**config.mk**
```make
export PLATFORM = ihp-sg13g2
export DESIGN_NAME = uart_tx_fifo
export DESIGN_NICKNAME = d
export VERILOG_FILES = /design/src/rtl/uart_tx_fifo.sv
export SDC_FILE = /design/constraint.sdc
export NUM_CORES = 1
export LEC_CHECK = 0
export ABC_AREA = 1
export ABC_CLOCK_PERIOD_IN_PS = 3300
export BUFFER_PORTS_ARGS = -buffer_cell sg13g2_buf_2
export CORE_MARGIN = 24
export CORE_UTILIZATION = 50
export DETAILED_ROUTE_END_ITERATION = 16
export PLACE_DENSITY = 0.68
export SETUP_SLACK_MARGIN = 0.5
export SYNTH_ARGS = -nofsm -noshare
export SYNTH_HDL_FRONTEND = slang
export SYNTH_SLANG_ARGS = --single-unit
```
**constraint.sdc**
```tcl
create_clock -name clk -period 3.3 [get_ports clk]
set_input_delay 0.66 -clock clk [delete_from_list [all_inputs] [get_ports clk]]
set_output_delay 0.66 -clock clk [all_outputs]
set_load 0.02 [all_outputs]
```
**src/rtl/uart_tx_fifo.sv**
```systemverilog
// UART transmitter with write FIFO: configurable data/parity/stop/baud.
// Ports: clk, rst, wr_data/wr_valid/wr_ready, tx, busy, fifo_count, overflow.
module uart_tx_fifo #(
  parameter int CLK_FREQ   = 50_000_000,
  parameter int BAUDRATE   = 115200,
  parameter int DATA_BITS  = 8,
  parameter int PARITY     = 0,
  parameter int STOP_BITS  = 1,
  parameter int FIFO_DEPTH = 16,
  localparam int AW        = $clog2(FIFO_DEPTH)
) (
  input  logic                 clk,
  input  logic                 rst,
  input  logic [DATA_BITS-1:0] wr_data,
  input  logic                 wr_valid,
  output logic                 wr_ready,
  output logic                 tx,
  output logic                 busy,
  output logic [AW:0]          fifo_count,
  output logic                 overflow
);

  localparam int CPB = CLK_FREQ / BAUDRATE;
  localparam int CW  = $clog2(CPB);
  localparam logic [CW-1:0] CPB_LAST = CW'(CPB - 1);
  localparam logic [3:0] DB_LAST = 4'(DATA_BITS - 1);
  localparam logic [3:0] SB_LAST = 4'(STOP_BITS - 1);
  localparam logic [AW:0] DEPTH_C = (AW+1)'(FIFO_DEPTH);
  localparam logic ODD = (PARITY == 1);

  typedef enum logic [2:0] {
    S_IDLE, S_START, S_DATA, S_PARITY, S_STOP
  } state_t;

  logic [DATA_BITS-1:0] mem [FIFO_DEPTH];
  logic [AW-1:0]        wr_ptr, rd_ptr;
  logic [AW:0]          count;
  state_t               state, state_n;
  logic [CW-1:0]        baud_cnt, baud_n;
  logic [3:0]           bit_idx, bit_n;
  logic [DATA_BITS-1:0] shreg, shreg_n;
  logic                 par_q, par_n;
  logic                 tx_q, tx_n;
  logic                 push, pop;
  logic                 bit_end, has_data;

  assign has_data   = (count != '0);
  assign wr_ready   = (count != DEPTH_C);
  assign push       = wr_valid & wr_ready;
  assign overflow   = wr_valid & ~wr_ready;
  assign bit_end    = (baud_cnt == CPB_LAST);
  assign busy       = (state != S_IDLE);
  assign tx         = tx_q;
  assign fifo_count = count;

  always_ff @(posedge clk) begin
    if (push)
      mem[wr_ptr] <= wr_data;
  end

  always_ff @(posedge clk or posedge rst) begin
    if (rst) begin
      wr_ptr <= '0;
      rd_ptr <= '0;
      count  <= '0;
    end else begin
      if (push)
        wr_ptr <= wr_ptr + 1'b1;
      if (pop)
        rd_ptr <= rd_ptr + 1'b1;
      unique case ({push, pop})
        2'b10:   count <= count + 1'b1;
        2'b01:   count <= count - 1'b1;
        default: count <= count;
      endcase
    end
  end

  always_ff @(posedge clk or posedge rst) begin
    if (rst) begin
      state    <= S_IDLE;
      baud_cnt <= '0;
      bit_idx  <= '0;
      shreg    <= '0;
      par_q    <= 1'b0;
      tx_q     <= 1'b1;
    end else begin
      state    <= state_n;
      baud_cnt <= baud_n;
      bit_idx  <= bit_n;
      shreg    <= shreg_n;
      par_q    <= par_n;
      tx_q     <= tx_n;
    end
  end

  always_comb begin
    state_n = state;
    baud_n  = baud_cnt + 1'b1;
    bit_n   = bit_idx;
    shreg_n = shreg;
    par_n   = par_q;
    pop     = 1'b0;
    tx_n    = 1'b1;
    unique case (state)
      S_IDLE: begin
        baud_n = '0;
        if (has_data) begin
          pop     = 1'b1;
          state_n = S_START;
        end
      end
      S_START: begin
        if (bit_end) begin
          state_n = S_DATA;
          bit_n   = '0;
        end
      end
      S_DATA: begin
        if (bit_end) begin
          shreg_n = shreg >> 1;
          if (bit_idx == DB_LAST) begin
            bit_n   = '0;
            state_n = (PARITY != 0) ? S_PARITY : S_STOP;
          end else begin
            bit_n = bit_idx + 1'b1;
          end
        end
      end
      S_PARITY: begin
        if (bit_end) begin
          state_n = S_STOP;
          bit_n   = '0;
        end
      end
      S_STOP: begin
        if (bit_end) begin
          if (bit_idx == SB_LAST) begin
            // back-to-back: next word leaves with no idle cycle
            if (has_data) begin
              pop     = 1'b1;
              state_n = S_START;
            end else begin
              state_n = S_IDLE;
            end
          end else begin
            bit_n = bit_idx + 1'b1;
          end
        end
      end
      default: state_n = S_IDLE;
    endcase
    if (bit_end)
      baud_n = '0;
    if (pop) begin
      shreg_n = mem[rd_ptr];
      par_n   = (^mem[rd_ptr]) ^ ODD;
      baud_n  = '0;
      bit_n   = '0;
    end
    // tx registered from the next state so the pin never glitches
    unique case (state_n)
      S_START:  tx_n = 1'b0;
      S_DATA:   tx_n = shreg_n[0];
      S_PARITY: tx_n = par_n;
      default:  tx_n = 1'b1;
    endcase
  end

endmodule

```
### Word-level counts from Yosys, hierarchy flattened

Memory sizes are Yosys's and may differ from the RTL's.
Cells that the tools add are included.

* logic and storage cells: 79
* memory bits (writable): 128
* output and inout bits: 9
* register bits after elaboration: 39
* input port bits: 11
* memories: 1

Memories
* mem: depth 16, width 8, rd ports 1, clocked after Yosys merged registers in 0, write ports 1, RTL line 35 `logic [DATA_BITS-1:0] mem [FIFO_DEPTH];`

* mux-type cells: 31
* equality and inequality tests: 16
* bitwise gates (word level): 3
* reductions and logical operators: 12
* add/subtract/negate cells: 6

Operators with widths (number)
* 2-to-1 mux 9 bit: 3
* 2-to-1 mux 4 bit: 6
* 2-to-1 mux 8 bit: 3
* 2-to-1 mux 3 bit: 7
* one-hot mux 3 bit (5 select lines): 1
* adder 4 x 1 -> 4 bit, second input constant: 3
* equality test 3 x 2 -> 1 bit, second input constant: 4
* one-hot mux 4 bit (3 select lines): 1
* one-hot mux 5 bit (2 select lines): 1
* adder 9 x 1 -> 9 bit, second input constant: 1
* equality test 9 bit, second input constant: 1
* != test 3 bit, second input constant: 3
* parity 8 bit: 1
* 2-to-1 mux 1 bit: 7
* equality test 3 x 1 -> 1 bit, second input constant: 2
* nonzero test 2 bit: 3
* adder 5 x 1 -> 5 bit, second input constant: 1
* != test 5 bit, second input constant: 1
* AND reduction 5 bit: 1
* nonzero test 5 bit: 1
* subtractor 5 x 1 -> 5 bit, second input constant: 1
* equality test 4 x 3 -> 1 bit, second input constant: 1
* logical NOT 4 bit: 1
* nonzero test 4 bit: 1
* other kinds (12): 13

### Logic depth before layout (Yosys ltp)

* depth after elaboration: 7
* mapped depth: 18
* mapped depth without buffers: 16

### Least setup slack after synthesis

OpenSTA, ideal clock, no wires.

* kind: input-to-output
* from: input wr_valid
* to: output overflow
* cell stages on the path: 1
* arrival: 0.835 ns
* path buffers: 0
* slack: 1.805 ns
* required time: 2.640 ns
* cell sequence: nor2b_1

* word-level cells in the longest chain between the ends: 1

Ends and longest elaborated chain
* start: declaration: RTL line 15 `input logic wr_valid,`
* AND 1 bit: RTL line 50 `assign overflow = wr_valid & ~wr_ready;`
* end: declaration: RTL line 20 `output logic overflow`

No other way between the ends.

### Final worst setup path

* from: register rd_ptr[1]
* to: register tx_q, in the netlist tx

* word-level cells in the longest chain between the ends: 4
* elaborated cells between the ends (all ways): 5
* classes of those cells: 3 x mux; 1 x reduce/logical; 1 x memory

Ends and longest elaborated chain
* start: declaration: RTL line 36 `logic [AW-1:0] wr_ptr, rd_ptr;`
* start signal: assignment: RTL line 70 `rd_ptr <= rd_ptr + 1'b1;`
* memory read (16 x 8 bit)
* parity 8 bit: RTL line 157 `par_n = (^mem[rd_ptr]) ^ ODD;`
* 2-to-1 mux 1 bit: RTL line 155 `if (pop) begin`
* via par_n: RTL line 42 `logic par_q, par_n;`
* one-hot mux 1 bit (3 select lines): RTL line 162 `unique case (state_n)`
* end signal: assignment: RTL line 93 `tx_q <= tx_n;`
* end: declaration: RTL line 43 `logic tx_q, tx_n;`

The timed path passes the listed nets, and every way through them passes these cells.
A chain may end at the register's enable or synchronous reset.

==> results.json <==
{
  "outcome": "complete, but fails checks",
  "violations": "max-fanout violations",
  "setup-violations-final": 0,
  "fin_util_pct": 59.41,
  "finalCritPeriodShare_pct": 62.90,
  "routed_wl_um": 30520,
  "leakagePower_nw": 886.3,
  "diodes": 0,
  "register_area_sq_um": 8181,
  "grt_usage_pct": 8.025,
  "r2r_start": "rd_ptr[1]",
  "power.density_nw_per_um2": 401.1,
  "htree_num_levels": 5,
  "dr_total_vias": 7306,
  "ant_nets": 0,
  "clockBufferDepth": 3,
  "cts_made_buffers": 49,
  "ys_top_cells_by_count": "nand2_1 (286), dfrbpq_1 (167), o21ai_1 (133)",
  "max_cap_viol_count": 0,
  "die_y_um": 226.8,
  "first_pass_iters": 4,
  "drcViolationCount": 0,
  "cp_data_required_time_ns": 3.56,
  "io_pins": 20,
  "clk_latency_ns": 0.38,
  "nets": 1301,
  "synth_seq_area_share_pct": 51.19,
  "instances_no_fill": 1295,
  "worstHoldStart": "mem[4][7]",
  "cts_root_buffer": "buf_8",
  "die_area_sq_um": 51430,
  "path_max_fanout": 8,
  "area.growth.synth_to_final_pct": 15.42,
  "post_cts_resized": 0,
  "numPortBuffers": 19,
  "startpoint_type": "flop",
  "n_fill_cell": 1698,
  "taps": 0,
  "cts_setup_buffers": 0,
  "die_x_um": 226.8,
  "rsz0062_at_grt": "no",
  "skew_ns": 0.02065,
  "core_sq_um": 31050,
  "worstPathArrival_ns": 2.34,
  "ys_ff_latch": 167,
  "synth.avg_cell_area_sq_um": 14.99,
  "vdd_drop_max_uv": 17670,
  "wl_per_cell_um": 23.56,
  "fmax_mhz": 481.8,
  "cts.sinks": 167,
  "synth_top_area_share_pct": 51.19,
  "worst_pin_slew_ns": 0.4499,
  "ys.warnings.count": 1,
  "crit_path_end_kind": "flop",
  "cts_hold_repair.buffers": 0,
  "overflow": 0,
  "syn_inst": 1066,
  "grt_pass1_vias": 7386,
  "start_util_pct": 51.48,
  "hold_path_class": "flop to flop",
  "cp-startpoint": "rd_ptr[1]",
  "place_hpwl_um": 23200,
  "drive_above_1_share_pct": 10.58,
  "hold_violations": 0,
  "grt_pass1_wl_um": 47710,
  "criticalPathCategory": "flop to flop",
  "synth.distinct_cells": 32,
  "drv_slew": 0,
  "synth-main-ff-cell": "dfrbpq_1",
  "grt_max_degree": 17,
  "multi_input_area_sq_um": 6550,
  "placementRows": 46,
  "slew_headroom_pct": 82.06,
  "gp_congestion": 0.4935,
  "drt_iter0_drc": 318,
  "dp_cells": 1239,
  "synth_top_cell_by_area": "dfrbpq_1",
  "synth_area_leaders": "dfrbpq_1 (51%), nand2_1 (13%), o21ai_1 (7.5%)",
  "hold_depth": 2,
  "synth.most_common_cell": "nand2_1",
  "cts_tree": "built",
  "drv_fanout": 1,
  "grt_antenna_before_repair": 0,
  "syn-cell-area_sq_um": 15980,
  "layout_min_cycle_time_ns": 2.076,
  "reg2regPathDepth": 17,
  "vias_per_cell": 5.642,
  "cts.clk_slew.worst_paths_ns": 0.03,
  "setup_tns_ns": 0
}
==> per-layer routing <==
layer,track usage [%],vias up,wire [um]
Metal5,0,-,47
Metal4,0,12,1083
Metal3,13.15,173,13800
Metal2,19.61,3253,15580
Metal1,-,3868,-
==> cells by family (layout without fill, tap and decap cells) <==
family          count (synthesis)  after routing  share of synthesized area (%)
compound gates                175            175                          10.01
other cells                     1            128                        0.04541
flops                         167            167                          51.19
xor+xnor                       15             15                          1.362
simple gates                  574            574                          29.61
buf+inv                       134            236                          7.788
==> final timing paths <==
| check | end | slack (ns) |
|---|---|---|
| max | tx | 1.22 |
| min | mem[4][7] | 0.29 |
| max reg2reg | tx | 1.22 |
| min reg2reg | mem[4][7] | 0.29 |
| max in group asynchronous | rd_ptr[2] | 2.10 |
| min in group asynchronous | wr_ptr[0] | 0.62 |
==> report_power, final <==
group	internal (mW)	switching, mW	total [mW]
clock	1.44	0.662	2.11
combinational	0.543	0.727	1.27
sequential	3.75	0.273	4.02
==> cell type report <==
class / instances / area share [%]
clock buffers: 49 / 8.154
flip-flops and latches: 167 / 44.35
multi-input cells: 764 / 35.51
tie cells: 128 / 5.036
inverters: 80 / 2.626
clock inverters: 7 / 0.2066
repair buffers: 100 / 4.121
==> placed cells by master, fill, tap and decap left out, types with 11 or more instances in the layout <==
cell type	n
xnor2_1	14
buf_1	81
nor2_1	65
buf_8	33
buf_16	16
dfrbpq_1	167
nand2_1	286
inv_1	74
nand3_1	79
nand2b_1	36
tiehi	128
nand2_2	34
o21ai_1	133
nor3_1	11
nor2b_1	36
buf_2	19
a21oi_1	39
==> metrics by stage <==
step | total power [mW] | setup WS [ns] | hold slack (ns) | area [sq um]
2_1_floorplan | 4.913 | 1.753 | 0.2656 | 16900
3_3_place_gp | 5.263 | 1.352 | 0.2749 | 16900
3_5_place_dp | 5.302 | 1.274 | 0.2788 | 16900
4_1_cts | 7.424 | 1.256 | 0.2871 | 18450
5_1_grt | 7.730 | 1.072 | 0.2991 | 18450
6_report | 7.400 | 1.224 | 0.2855 | 18450
==> critical path: stages, from the launching register on <==
cell and delay (ns):
dfrbpq_1 0.26, buf_1 0.18, buf_1 0.22, nand2_2 0.19, buf_1 0.21, nor2b_1 0.11
nor2_1 0.05, nand3_1 0.05, nand3_1 0.13, nand2_2 0.08, nand2_1 0.05, nand2_1 0.06
nand2_1 0.06, nand2_1 0.05, nand2_1 0.05, nand3_1 0.06, nand2_2 0.06, a21oi_2 0.06
==> flip-flops by register name, indices dropped and copies added, names as in the netlist <==
name,count
baud_cnt,9
mem,128
par_q,1
wr_ptr,4
fifo_count,5
tx,1
bit_idx,4
rd_ptr,4
state,3
shreg,8
Power figures use the tool's default switching activity.
